[config.mk]
export PLATFORM = ihp-sg13g2
export DESIGN_NAME = uart_fifo
export DESIGN_NICKNAME = d
export VERILOG_FILES = /design/src/rtl/uart_pkg.sv /design/src/rtl/sync_fifo.sv /design/src/rtl/uart_fifo.sv
export SDC_FILE = /design/constraint.sdc
export NUM_CORES = 1
export LEC_CHECK = 0
export BUFFER_PORTS_ARGS = -buffer_cell sg13g2_buf_2
export CAP_MARGIN = 15
export CORE_MARGIN = 22
export CORE_UTILIZATION = 35
export CTS_CLUSTER_DIAMETER = 50
export DETAILED_ROUTE_END_ITERATION = 8
export SYNTH_ARGS = -nofsm -noshare
export SYNTH_HDL_FRONTEND = slang
export SYNTH_SLANG_ARGS = --single-unit
[constraint.sdc]
create_clock -name clk -period 2.41 [get_ports clk]
set_clock_uncertainty 0.15 [all_clocks]
set_input_delay 0.482 -clock clk [delete_from_list [all_inputs] [get_ports clk]]
set_output_delay 0.482 -clock clk [all_outputs]
set_load 0.05 [all_outputs]
[src/rtl/uart_pkg.sv]
// uart_pkg: shared encodings for uart_fifo.
//   Parity selector values, RX/TX state enums, RX FIFO entry layout and a
//   helper that builds the data-bit mask for 5..8 bit frames.
package uart_pkg;

  localparam int unsigned PAR_NONE = 0;
  localparam int unsigned PAR_ODD  = 1;
  localparam int unsigned PAR_EVEN = 2;

  typedef enum logic [2:0] {
    RX_IDLE,
    RX_START,
    RX_DATA,
    RX_PARITY,
    RX_STOP
  } rx_state_t;

  typedef enum logic [2:0] {
    TX_IDLE,
    TX_START,
    TX_DATA,
    TX_PARITY,
    TX_STOP
  } tx_state_t;

  // One received frame as stored in the RX FIFO.
  typedef struct packed {
    logic [7:0] data;
    logic       ferr;
    logic       perr;
  } rx_entry_t;

  function automatic logic [7:0] data_mask(input int unsigned nbits);
    return 8'((16'd1 << nbits) - 16'd1);
  endfunction

endpackage

[src/rtl/sync_fifo.sv]
// sync_fifo: single-clock show-ahead FIFO, binary pointers with a wrap bit.
//   clk, reset : clock, asynchronous active-high reset (empties the FIFO)
//   push, din  : write request and data; dropped when full unless popping too
//   pop        : read request; ignored when empty
//   dout       : current head entry
//   full/empty : occupancy flags derived from the pointers
module sync_fifo #(
  parameter int unsigned width = 8,
  parameter int unsigned depth = 16
) (
  input  logic             clk,
  input  logic             reset,
  input  logic             push,
  input  logic             pop,
  input  logic [width-1:0] din,
  output logic [width-1:0] dout,
  output logic             full,
  output logic             empty
);

  localparam int unsigned AW = $clog2(depth);

  logic [width-1:0] mem [depth];
  logic [AW:0]      wr_ptr;
  logic [AW:0]      rd_ptr;
  logic             do_push;
  logic             do_pop;

  assign empty   = (wr_ptr == rd_ptr);
  assign full    = (wr_ptr[AW-1:0] == rd_ptr[AW-1:0]) && (wr_ptr[AW] != rd_ptr[AW]);
  assign do_pop  = pop && !empty;
  // A pop in the same cycle frees the slot, so a full FIFO still accepts the push.
  assign do_push = push && (!full || do_pop);
  assign dout    = mem[rd_ptr[AW-1:0]];

  // Storage array, no reset needed.
  always_ff @(posedge clk) begin
    if (do_push) mem[wr_ptr[AW-1:0]] <= din;
  end

  // Pointer update.
  always_ff @(posedge clk or posedge reset) begin
    if (reset) begin
      wr_ptr <= '0;
      rd_ptr <= '0;
    end else begin
      if (do_push) wr_ptr <= wr_ptr + {{AW{1'b0}}, 1'b1};
      if (do_pop)  rd_ptr <= rd_ptr + {{AW{1'b0}}, 1'b1};
    end
  end

endmodule

[src/rtl/uart_fifo.sv]
// uart_fifo: full-duplex UART with 16x oversampled RX and TX/RX FIFOs.
//   clk, reset          : clock, asynchronous active-high reset
//   uart_rxd / uart_txd : serial in (asynchronous) / serial out (idle high)
//   tx_data, tx_wr      : byte push into TX FIFO; tx_full, tx_busy status
//   rx_data, rx_avail   : show-ahead head of RX FIFO; rx_ack pops it
//   rx_error, rx_perr   : framing / parity error of the head entry
//   rx_overrun          : sticky frame-dropped flag, cleared by rx_ack
module uart_fifo
  import uart_pkg::*;
#(
  parameter int unsigned freq_hz    = 50000000,
  parameter int unsigned baud       = 115200,
  parameter int unsigned data_bits  = 8,
  parameter int unsigned parity     = 0,
  parameter int unsigned stop_bits  = 1,
  parameter int unsigned fifo_depth = 16
) (
  input  logic       clk,
  input  logic       reset,
  input  logic       uart_rxd,
  output logic       uart_txd,
  input  logic [7:0] tx_data,
  input  logic       tx_wr,
  output logic       tx_full,
  output logic       tx_busy,
  output logic [7:0] rx_data,
  output logic       rx_avail,
  input  logic       rx_ack,
  output logic       rx_error,
  output logic       rx_perr,
  output logic       rx_overrun
);

  localparam int unsigned DIV      = freq_hz / (16 * baud);
  localparam int unsigned TICK_W   = (DIV > 1) ? $clog2(DIV) : 1;
  localparam int unsigned BIT_CLKS = 16 * DIV;
  localparam int unsigned BIT_W    = $clog2(BIT_CLKS);
  localparam logic [7:0]  DMASK    = data_mask(data_bits);
  localparam logic        PAR_EN   = (parity != PAR_NONE);
  localparam logic        PAR_INV  = (parity == PAR_ODD);
  localparam logic        TWO_STOP = (stop_bits == 2);

  // Oversample tick generator.
  logic [TICK_W-1:0] tick_cnt;
  logic              tick16;

  assign tick16 = (tick_cnt == TICK_W'(DIV - 1));

  always_ff @(posedge clk or posedge reset) begin
    if (reset)       tick_cnt <= '0;
    else if (tick16) tick_cnt <= '0;
    else             tick_cnt <= tick_cnt + TICK_W'(1);
  end

  // RX synchroniser plus one delay stage for falling-edge detection.
  logic rx_s1, rx_s2, rx_prev, rx_fall;

  always_ff @(posedge clk or posedge reset) begin
    if (reset) begin
      rx_s1   <= 1'b1;
      rx_s2   <= 1'b1;
      rx_prev <= 1'b1;
    end else begin
      rx_s1   <= uart_rxd;
      rx_s2   <= rx_s1;
      rx_prev <= rx_s2;
    end
  end

  assign rx_fall = rx_prev & ~rx_s2;

  // RX FSM: start sampled on the 8th tick, every later bit 16 ticks on.
  rx_state_t  rx_state;
  logic [3:0] rx_sub;
  logic [2:0] rx_bit;
  logic [7:0] rx_shreg;
  logic       rx_parbit;
  logic       rx_sample;
  logic       rx_push;
  logic       rx_pop;
  logic       rx_full;
  logic       rx_empty;
  rx_entry_t  rx_entry;
  rx_entry_t  rx_head;

  assign rx_sample = tick16 && (rx_sub == ((rx_state == RX_START) ? 4'd7 : 4'd15));
  assign rx_push   = (rx_state == RX_STOP) && rx_sample;

  always_ff @(posedge clk or posedge reset) begin
    if (reset) begin
      rx_state  <= RX_IDLE;
      rx_sub    <= 4'd0;
      rx_bit    <= 3'd0;
      rx_shreg  <= 8'd0;
      rx_parbit <= 1'b0;
    end else begin
      if (rx_state != RX_IDLE && tick16)
        rx_sub <= rx_sample ? 4'd0 : rx_sub + 4'd1;
      unique case (rx_state)
        RX_IDLE: begin
          if (rx_fall) begin
            rx_state <= RX_START;
            rx_sub   <= 4'd0;
            rx_bit   <= 3'd0;
            rx_shreg <= 8'd0;
          end
        end
        RX_START: begin
          if (rx_sample) rx_state <= rx_s2 ? RX_IDLE : RX_DATA;
        end
        RX_DATA: begin
          if (rx_sample) begin
            rx_shreg[rx_bit] <= rx_s2;
            if (rx_bit == 3'(data_bits - 1)) rx_state <= PAR_EN ? RX_PARITY : RX_STOP;
            else                             rx_bit   <= rx_bit + 3'd1;
          end
        end
        RX_PARITY: begin
          if (rx_sample) begin
            rx_parbit <= rx_s2;
            rx_state  <= RX_STOP;
          end
        end
        RX_STOP: begin
          if (rx_sample) rx_state <= RX_IDLE;
        end
        default: rx_state <= RX_IDLE;
      endcase
    end
  end

  assign rx_entry.data = rx_shreg;
  assign rx_entry.ferr = ~rx_s2;
  assign rx_entry.perr = PAR_EN && (rx_parbit != ((^rx_shreg) ^ PAR_INV));
  assign rx_pop        = rx_ack && !rx_empty;

  sync_fifo #(.width(10), .depth(fifo_depth)) u_rx_fifo (
    .clk   (clk),
    .reset (reset),
    .push  (rx_push),
    .pop   (rx_ack),
    .din   (rx_entry),
    .dout  (rx_head),
    .full  (rx_full),
    .empty (rx_empty)
  );

  // Overrun only when the full FIFO is not being popped in the same cycle.
  always_ff @(posedge clk or posedge reset) begin
    if (reset)                              rx_overrun <= 1'b0;
    else if (rx_push && rx_full && !rx_pop) rx_overrun <= 1'b1;
    else if (rx_pop)                        rx_overrun <= 1'b0;
  end

  assign rx_avail = !rx_empty;
  assign rx_data  = rx_avail ? rx_head.data : 8'd0;
  assign rx_error = rx_avail && rx_head.ferr;
  assign rx_perr  = rx_avail && rx_head.perr;

  // TX FIFO and shifter.
  tx_state_t        tx_state;
  logic [BIT_W-1:0] tx_cnt;
  logic [2:0]       tx_bit;
  logic             tx_stop;
  logic [7:0]       tx_shreg;
  logic             tx_par;
  logic [7:0]       tx_head;
  logic             tx_empty;
  logic             tx_bit_end;
  logic             tx_last_stop;
  logic             tx_pop;

  sync_fifo #(.width(8), .depth(fifo_depth)) u_tx_fifo (
    .clk   (clk),
    .reset (reset),
    .push  (tx_wr && !tx_full),
    .pop   (tx_pop),
    .din   (tx_data & DMASK),
    .dout  (tx_head),
    .full  (tx_full),
    .empty (tx_empty)
  );

  assign tx_bit_end   = (tx_cnt == BIT_W'(BIT_CLKS - 1));
  assign tx_last_stop = !TWO_STOP || tx_stop;
  // Load from IDLE, or chain straight into the next frame at the end of STOP.
  assign tx_pop = !tx_empty &&
                  ((tx_state == TX_IDLE) ||
                   (tx_state == TX_STOP && tx_bit_end && tx_last_stop));

  // TX FSM; line and busy are registered from the current state, so both lag it by one cycle.
  always_ff @(posedge clk or posedge reset) begin
    if (reset) begin
      tx_state <= TX_IDLE;
      tx_cnt   <= '0;
      tx_bit   <= 3'd0;
      tx_stop  <= 1'b0;
      tx_shreg <= 8'd0;
      tx_par   <= 1'b0;
      uart_txd <= 1'b1;
      tx_busy  <= 1'b0;
    end else begin
      tx_busy <= (tx_state != TX_IDLE) || !tx_empty;
      unique case (tx_state)
        TX_START:  uart_txd <= 1'b0;
        TX_DATA:   uart_txd <= tx_shreg[tx_bit];
        TX_PARITY: uart_txd <= tx_par;
        default:   uart_txd <= 1'b1;
      endcase
      if (tx_state != TX_IDLE)
        tx_cnt <= tx_bit_end ? '0 : tx_cnt + BIT_W'(1);
      if (tx_pop) begin
        tx_shreg <= tx_head;
        tx_par   <= (^tx_head) ^ PAR_INV;
        tx_state <= TX_START;
        tx_cnt   <= '0;
      end else begin
        unique case (tx_state)
          TX_START: begin
            if (tx_bit_end) begin
              tx_state <= TX_DATA;
              tx_bit   <= 3'd0;
              tx_stop  <= 1'b0;
            end
          end
          TX_DATA: begin
            if (tx_bit_end) begin
              if (tx_bit == 3'(data_bits - 1)) tx_state <= PAR_EN ? TX_PARITY : TX_STOP;
              else                             tx_bit   <= tx_bit + 3'd1;
            end
          end
          TX_PARITY: begin
            if (tx_bit_end) tx_state <= TX_STOP;
          end
          TX_STOP: begin
            if (tx_bit_end) begin
              if (tx_last_stop) tx_state <= TX_IDLE;
              else              tx_stop  <= 1'b1;
            end
          end
          default: tx_state <= TX_IDLE;
        endcase
      end
    end
  end

endmodule

# ---- Word-level counts from Yosys, hierarchy flattened
# Memory sizes are Yosys's and may differ from the RTL's.
# Cells that the tools add are included.
dict set report word_totals {
  regBits 73
  latch_bits 0
  mem_bits_rw 272
  romBits 0
  out_inout_bits 15
  word_cells 158
  memories 2
}
dict set report classes {
  n_addsub 9
  multipliers 0
  n_div 0
  magnitude_cmp 3
  n_eq_ne 34
  n_shift 0
  n_mux 47
  bitwise 3
  n_reduce_logical 40
}
# memory depth word_bits rd rd_clocked_by_memory_dff wr line_no
set mem_list {}
lappend mem_list {u_rx_fifo.mem 16 9 1 0 1 sync_fifo.sv:23} ;# logic [width-1:0] mem [depth];
lappend mem_list {u_tx_fifo.mem 16 8 1 0 1 sync_fifo.sv:23}
# operator count
set op_table {}
lappend op_table {{3-bit 2-to-1 mux} 17}
lappend op_table {{9-bit 2-to-1 mux} 3}
lappend op_table {{5-bit by 1-bit adder with 5-bit output, second input constant} 5}
lappend op_table {{8-bit 2-to-1 mux} 3}
lappend op_table {{4-bit 2-to-1 mux} 5}
lappend op_table {{2-bit inequality test, second input constant} 10}
lappend op_table {{1-bit logical AND} 16}
lappend op_table {{8-bit one-hot mux with 2 select lines} 1}
lappend op_table {{3-bit by 2-bit inequality test with 1-bit output, second input constant} 5}
lappend op_table {{3-bit one-hot mux with 5 select lines} 1}
lappend op_table {{3-bit by 2-bit equality test with 1-bit output, second input constant} 4}
lappend op_table {{3-bit equality test, second input constant} 4}
lappend op_table {{4-bit equality test} 3}
lappend op_table {{3-bit one-hot mux with 2 select lines} 2}
lappend op_table {{3-bit one-hot mux with 4 select lines} 1}
lappend op_table {{5-bit equality test} 2}
lappend op_table {{5-bit AND reduction} 2}
lappend op_table {{9-bit by 1-bit adder with 9-bit output, second input constant} 1}
lappend op_table {{9-bit equality test, second input constant} 1}
lappend op_table {{8-bit bitwise mux} 1}
lappend op_table {{3-bit by 4-bit less-than comparator with 1-bit output, second input constant} 2}
lappend op_table {{1-bit 2-to-1 mux} 8}
lappend op_table {{2-bit nonzero test} 4}
lappend op_table {{8-bit XOR reduction} 1}
lappend op_table {{other kinds (21)} 34}

# ---- Longest topological paths before layout
# Gate-level depths: netlist (run 1).
dict set report logic_depth {
  depth_word 9
  mapped_depth 12
  mapped_depth_nobuf 8
}

# ---- Cells and area by module
# From an unflattened synthesis (run 1), not the netlist that was laid out.
dict set report unflattened {
  cells_unflattened 1490
  area_unflattened_um2 31915.6
}
# mod instances cells_each area_each_um2
set modules_own_cells {}
lappend modules_own_cells {{sync_fifo at u_rx_fifo} 1 639 14645.2}
lappend modules_own_cells {{sync_fifo at u_tx_fifo} 1 536 11987.1}
lappend modules_own_cells {uart_fifo 1 315 5283.3}

# ---- Worst setup path before layout (run 1)
# OpenSTA, ideal clock, no wires.
dict set report synth_path {
  path_kind {register -> output}
  from {reg u_rx_fifo.rd_ptr[0]}
  to {out rx_data[0]}
  arrival_ns 1.675
  setup_slack_ns 0.103
  stages_incl_launch_ff 7
  n_path_buf 3
  cell_sequence {dfrbpq_1 buf_1 buf_1 buf_1 mux4_1 mux4_1 nor2b_1}
}
dict set report synth_between {
  elab_chain_len 2
}
# item line_no
set synth_rtl {}
lappend synth_rtl {{start: declaration} sync_fifo.sv:25} ;# logic [AW:0] rd_ptr;
lappend synth_rtl {{start signal: assignment} sync_fifo.sv:48} ;# if (do_pop) rd_ptr <= rd_ptr + {{AW{1'b0}}, 1'b1};
lappend synth_rtl {{memory read 16 x 9 bit / 5-bit equality test (equally long branches)} n/a}
lappend synth_rtl {{8-bit 2-to-1 mux *} uart_fifo.sv:156} ;# assign rx_data = rx_avail ? rx_head.data : 8'd0;
lappend synth_rtl {{end: declaration} uart_fifo.sv:26} ;# output logic [7:0] rx_data,
# Mark *: on every way between the ends. The rest lies on a longest branch, timed or not.

# ---- Final worst setup path (run 1)
dict set report layout_path {
  from {reg u_rx_fifo.rd_ptr[0]}
  to {out rx_data[4]}
}
# The elaborated chain is that of the path after synthesis.

==> results of run 1 <==
[worst max-delay path by stage]
stage / endpoint / cells after the start
4_1_cts: rx_data[4] / 5
5_1_grt: rx_data[4] / 5
3_3_place_gp: u_rx_fifo.mem[15][2] / 9
2_1_floorplan: rx_data[0] / 6
6_report: rx_data[4] / 5
3_5_place_dp: u_rx_fifo.mem[15][2] / 9
[synth_stat cells (5+ instances only)]
library cell	number
dfrbpq_1	345
nand4_1	6
xnor2_1	24
and2_1	21
nand2b_1	19
nor2b_1	24
xor2_1	18
mux2_1	278
buf_8	5
a21oi_1	9
nand3_1	15
nor2_1	42
o21ai_1	48
buf_2	13
buf_4	6
buf_1	103
mux4_1	80
a22oi_1	19
inv_1	24
nor3_1	9
nand2_1	48
[routing by layer]
layer	wire, um	part of all wire
Metal3	20900	0.45
Metal5	0	0
Metal4	233	0.0050
Metal2	25600	0.55
[repair_timing]
item	4_1_cts	5_1_grt
resized for setup	2	6
pin swaps	0	3
setup buffers	0	3
endpoints found under the setup margin	5	128
[cell type report]
cell class,instances,area (sq um),area share
clock buffer,92,3980,0.111
sequential,345,16900,0.473
multi-input combinational,688,11300,0.317
tie,273,1980,0.0554
clock inverter,22,169,0.00472
timing repair buffer,158,1280,0.0357
inverter,24,131,0.00365
[power groups by stage]
stage	clock network, mW	registers (mW)	logic [mW]
after floorplan	0	9.85	3.64
after global routing	7.78	10.2	4.42
after global placement	0	10.1	4.06
after CTS	7.53	10.1	4.15
after detailed placement	0	10.1	4.12
final	7.46	10.1	4.12
[registers in the layout, indices dropped and copies added, names as in the netlist, 3 cells and up]
signal / flops
u_rx_fifo.rd_ptr: 5
rx_sub: 4
rx_shreg: 8
u_tx_fifo.rd_ptr: 5
tx_cnt: 9
rx_bit: 3
rx_state: 3
tx_shreg: 8
u_tx_fifo.mem: 128
u_rx_fifo.wr_ptr: 5
tx_bit: 3
tx_state: 3
tick_cnt: 5
u_rx_fifo.mem: 144
u_tx_fifo.wr_ptr: 5
[logic make-up after synthesis]
logic type | count (synthesis) | synth area share
multiplexers | 358 | 0.275
flip-flops | 345 | 0.574
AND/OR/NAND/NOR | 209 | 0.0626
buffers and inverters | 151 | 0.0408
AO/OA/AOI/OAI | 79 | 0.0259
XOR/XNOR | 42 | 0.0207
other | 2 | 0.000493
[per-stage QoR]
| step | instance area [sq um] | utilization | instances |
|---|---|---|---|
| 2_1_floorplan | 31400 | - | 1457 |
| 3_3_place_gp | 31500 | 0.379 | 1485 |
| 3_5_place_dp | 31500 | 0.379 | 1485 |
| 4_1_cts | 35700 | 0.429 | 1599 |
| 5_1_grt | 35800 | 0.430 | 1602 |
| 6_report | 35800 | 0.430 | 1602 |
[critical path, stage by stage (launching register included)]
cell,delay [ps]
dfrbpq_1,320
buf_2,260
mux4_1,310
mux4_1,240
nor2b_1,90
buf_2,140
==> impl_metrics.toml, run 1 <==
[critical_path]
r2r_slack_ps = 200
critPathKind = "flop to output pin"
crit_fanout = 7
required_ps = 1780
setup.worst_path.end_class = "output pin"
worstPathArrival_ps = 1670
r2r-start = "tick_cnt[0]"
rr_worst_depth = 10
start_kind = "flop"
r2r-end = "u_rx_fifo.mem[4][5]"
worstSetupStartpoint = "u_rx_fifo.rd_ptr[0]"

[floorplan]
dieArea_sq_mm = 0.112
placementRows = 76
dieWidth_um = 334
taps = 0
fp.dieH_um = 334
num_io_pins = 28
start_util = 0.354
core_sq_mm = 0.0832

[power]
clockPowerShare = 0.344
power.leakage_nw = 3230
p_seq_frac = 0.465
p_int_mw = 17.4
power.switching_mw = 4.23
power.density_mw_per_mm2 = 606
switching_share = 0.195
p_comb_frac = 0.190
ir_drop_mv = 7.50
total_power_mw = 21.7

[routing]
drt_iter0_markers = 389
wirelength_mm = 46.7
route.detailed.drc = 0
drt_first_pass_iters = 4
vias_per_cell = 5.88
dr_total_vias = 9413
wl_per_cell_um = 29.1
ant_nets = 0

[sta]
setup_violations = 0
clock.fmax_mhz = 435
fin_crit_sh = 0.954
rsz0062_at_grt = "yes"
whs_ps = 43.5
slew_violations = 0
tightest_slew_ps = 449
setup_tns_ps = 0
slew_headroom = 0.821
finalWorstSetupSlack_ps = 111
finalHoldViolCount = 0
fin_crit_ps = 2300
drv_fanout = 1

[clock_tree]
clock_latency_ps = 320
clock-sinks = 345
root_buffer = "buf_16"
htreeDepth = 4
cts_buffers = 74
clockBufferDepth = 3
path_clk_slew_ps = 20
hold_buffers = 0
cts_tree = "done"

[run_status]
status = "finished with violations"
violations = "fanout limit"

[logic_synthesis]
netlist_instances = 1186
synth_top_area_cell = "dfrbpq_1"
syn_area_sq_mm = 0.0294
synth_cell_types = 37
ys_seq_elements = 345
synth_area_per_cell_sq_um = 24.8
synth-main-ff-cell = "dfrbpq_1"
ys_seq_area_frac = 0.574
ys_warn_count = 1
yosysTopAreaCellShare = 0.574
synth.area.top_cells = "dfrbpq_1 57%, mux2_1 17%, mux4_1 10%"

[layout]
final_cell_mix = "345 x dfrbpq_1, 278 x mux2_1, 272 x tiehi"
syn_to_final_growth_pct = 21.5
diodes = 0
nets = 1577
mostFrequentLayoutCell = "dfrbpq_1"
drive_above_1_share = 0.0986
num-fill-cells = 4676

[global_route]
grt_pass1_wl_mm = 73.4
antenna_found_initial = 0
grt_max_degree = 17
grt_pass1_vias = 10500
busiest_layer = "Metal2"
grtUsagemetal4 = 0
use_metal3 = 0.0912
grt.overflow.total = 0
grt_use_metal2 = 0.135
grtUsageTotal = 0.0554

[worst_hold_path]
hold_depth = 0
hp-start = "rx_s1"
holdPathEnd = "rx_s2"
min_path_type = "flop to flop"

[placed_design]
io_buffers = 26
dp_hpwl_mm = 34.6
pre_cts_ws_ps = 74.3
place.gp.congestion = 0.481

[run]
drv_cap = 0
Power figures use the tool's default switching activity.
==> inputs of run 2 (changes only) <==
- ABC_AREA: not set -> 1
- ABC_CLOCK_PERIOD_IN_PS: not set -> 2410
- PLACE_DENSITY: not set -> 0.57
==> run 2 against run 1 <==
Effect of this change:
- the run still ends with fanout limit unresolved
- critical path depth is 3 higher
- clock power is 17% higher
- power is 1.1% higher
- fmax is 1.2% higher
==> impl_metrics.toml, run 2 <==
[run_status]
status = "finished with violations"
violations = "fanout limit"

[sta]
drv_fanout = 1
slew_headroom = 0.825
slew_violations = 0
tightest_slew_ps = 439
setup_violations = 0
rsz0062_at_grt = "no"
fin_crit_sh = 0.942
setup_tns_ps = 0
fin_crit_ps = 2270
clock.fmax_mhz = 440
finalHoldViolCount = 0

[logic_synthesis]
muxShareOfSynthArea = 0.00232
syn_area_sq_mm = 0.0313
synth_comb_area_leader = "simple AND/OR/NAND/NOR gates"
synth_cell_types = 34
synth.area.top_cells = "dfrbpq_1 54%, nand2_1 11%, o21ai_1 9.2%"
synth-simple-area-share = 0.229
synth_xor_area_frac = 0.0153
netlist_instances = 1970
synthTopCellsByCount = "466 x nand2_1, 345 x dfrbpq_1, 317 x o21ai_1"
ys_warn_count = 1
synth_area_per_cell_sq_um = 15.9
synth-main-ff-cell = "dfrbpq_1"
yosysMostFrequentCell = "nand2_1"
synth_top_area_cell = "dfrbpq_1"
ys_seq_elements = 345
ys_seq_area_frac = 0.540
yosysTopAreaCellShare = 0.540
synth-compound-area-share = 0.131

[floorplan]
dieArea_sq_mm = 0.118
start_util = 0.355
num_io_pins = 28
dieWidth_um = 343
core_sq_mm = 0.0880
placementRows = 78
fp.dieH_um = 343
taps = 0

[global_route]
grt_pass1_vias = 14100
antenna_found_initial = 0
grtUsagemetal4 = 0.000614
busiest_layer = "Metal2"
grt_max_degree = 17
grt_use_metal2 = 0.173
grt.overflow.total = 0
grt_pass1_wl_mm = 95.7
grtUsageTotal = 0.0693
use_metal3 = 0.110

[critical_path]
worstPathArrival_ps = 1640
start_kind = "flop"
critPathKind = "flop to output pin"
required_ps = 1780
rr_worst_depth = 11
worstSetupStartpoint = "u_rx_fifo.rd_ptr[0]"
r2r-end = "u_rx_fifo.mem[12][1]"
setup.worst_path.end_class = "output pin"
crit_fanout = 8
cp-endpoint = "rx_data[7]"
r2r_slack_ps = 300
r2r-start = "tick_cnt[1]"

[layout]
syn_to_final_growth_pct = 22.3
largest_reg_flops = 144
nets = 2422
final_cell_mix = "465 x nand2_1, 343 x dfrbpq_1, 317 x o21ai_1"
drive_above_1_share = 0.0989
fin_util = 0.434
mostFrequentLayoutCell = "nand2_1"
final_cells = 2468
diodes = 0
num-fill-cells = 5302
regArea_sq_mm = 0.0169
multi_input_area_sq_mm = 0.0118

[clock_tree]
htreeDepth = 4
root_buffer = "buf_16"
clockBufferDepth = 3
postCtsSetupBuffers = 0
cts_tree = "done"
clock-sinks = 345
cts_buffers = 82
path_clk_slew_ps = 20
clock_latency_ps = 320

[routing]
ant_nets = 0
vias_per_cell = 5.67
wl_per_cell_um = 25.4
route.detailed.drc = 0
drt_first_pass_iters = 5
drt_iter0_markers = 615
wirelength_mm = 62.6
dr_total_vias = 14000

[placed_design]
dp_hpwl_mm = 47.3
place_inst = 2325
io_buffers = 26
place.gp.congestion = 0.480

[power]
power.density_mw_per_mm2 = 573
power.leakage_nw = 3340
ir_drop_mv = 31.4

[worst_hold_path]
min_path_type = "flop to flop"

[run]
drv_cap = 0
[run 2: changes by cell type in the layout (fill, tap and decap cells not counted), moves of 20 or more]
cell	change
and2_1	-20
nand2b_1	+79
nor2_1	+22
nand2_2	+33
nand3_1	+130
mux4_1	-80
inv_1	+102
buf_1	+56
o21ai_1	+269
a21oi_1	+74
mux2_1	-274
nand2_1	+417
[run 2: area by class of cell]
cell class                 instances  share of cell area
timing repair buffer             223              0.0474
clock inverter                    33             0.00650
sequential                       345               0.442
multi-input combinational       1353               0.309
tie                              273              0.0518
inverter                         131              0.0194
clock buffer                     110               0.124
[run 2: how the worst min path moves through the flow]
stage          depth (start not counted)   from     to
2_1_floorplan                          0  rx_s1  rx_s2
3_3_place_gp                           0  rx_s1  rx_s2
3_5_place_dp                           0  rx_s1  rx_s2
4_1_cts                                0  rx_s1  rx_s2
5_1_grt                                0  rx_s1  rx_s2
6_report                               0  rx_s1  rx_s2
[run 2: logic make-up after synthesis]
family | count (synthesis)
and+or+nand+nor | 879
muxes | 4
other | 2
xor gates and xnor gates | 33
buffers and inverters | 270
DFF | 345
AOI/OAI and AO/OA | 437
[run 2: power by group]
| group | switching [mW] | internal (mW) |
|---|---|---|
| combinational | 2.20 | 1.28 |
| clock | 2.40 | 6.35 |
| sequential | 0.418 | 9.24 |
[run 2: stage by stage]
stage | cell area, sq um | power, mW | hold WS (ps) | worst slack, ps
floorplan | 33200 | 12.0 | 33.6 | 299
detailed placement | 33100 | 13.1 | 35.8 | 235
global placement | 33100 | 13.0 | 39.5 | 253
finish | 38200 | 21.9 | 41.0 | 139
CTS | 38200 | 21.9 | 42.2 | 30.7
global route | 38200 | 22.7 | 47.6 | 3.39
[run 2: what timing repair did]
action / in CTS / in global routing
cloned: 0 / 0
pin swaps: 1 / 4
endpoints found under the setup margin: 9 / 9
gates resized for setup: 17 / 14
hold buffers: 0 / 0
[run 2: routing by layer]
| layer | share of wire | routed length (um) |
|---|---|---|
| Metal3 | 0.43 | 27000 |
| Metal4 | 0.026 | 1640 |
| Metal5 | 0 | 0 |
| Metal2 | 0.54 | 34000 |
[run 2: worst max-delay path, cell delays in order (launching register included)]
cell and delay (ps):
dfrbpq_2 230, buf_8 100, nor2_2 110, buf_4 150
buf_2 120, a21oi_1 100, a21o_1 140, a221oi_1 180
buf_4 190
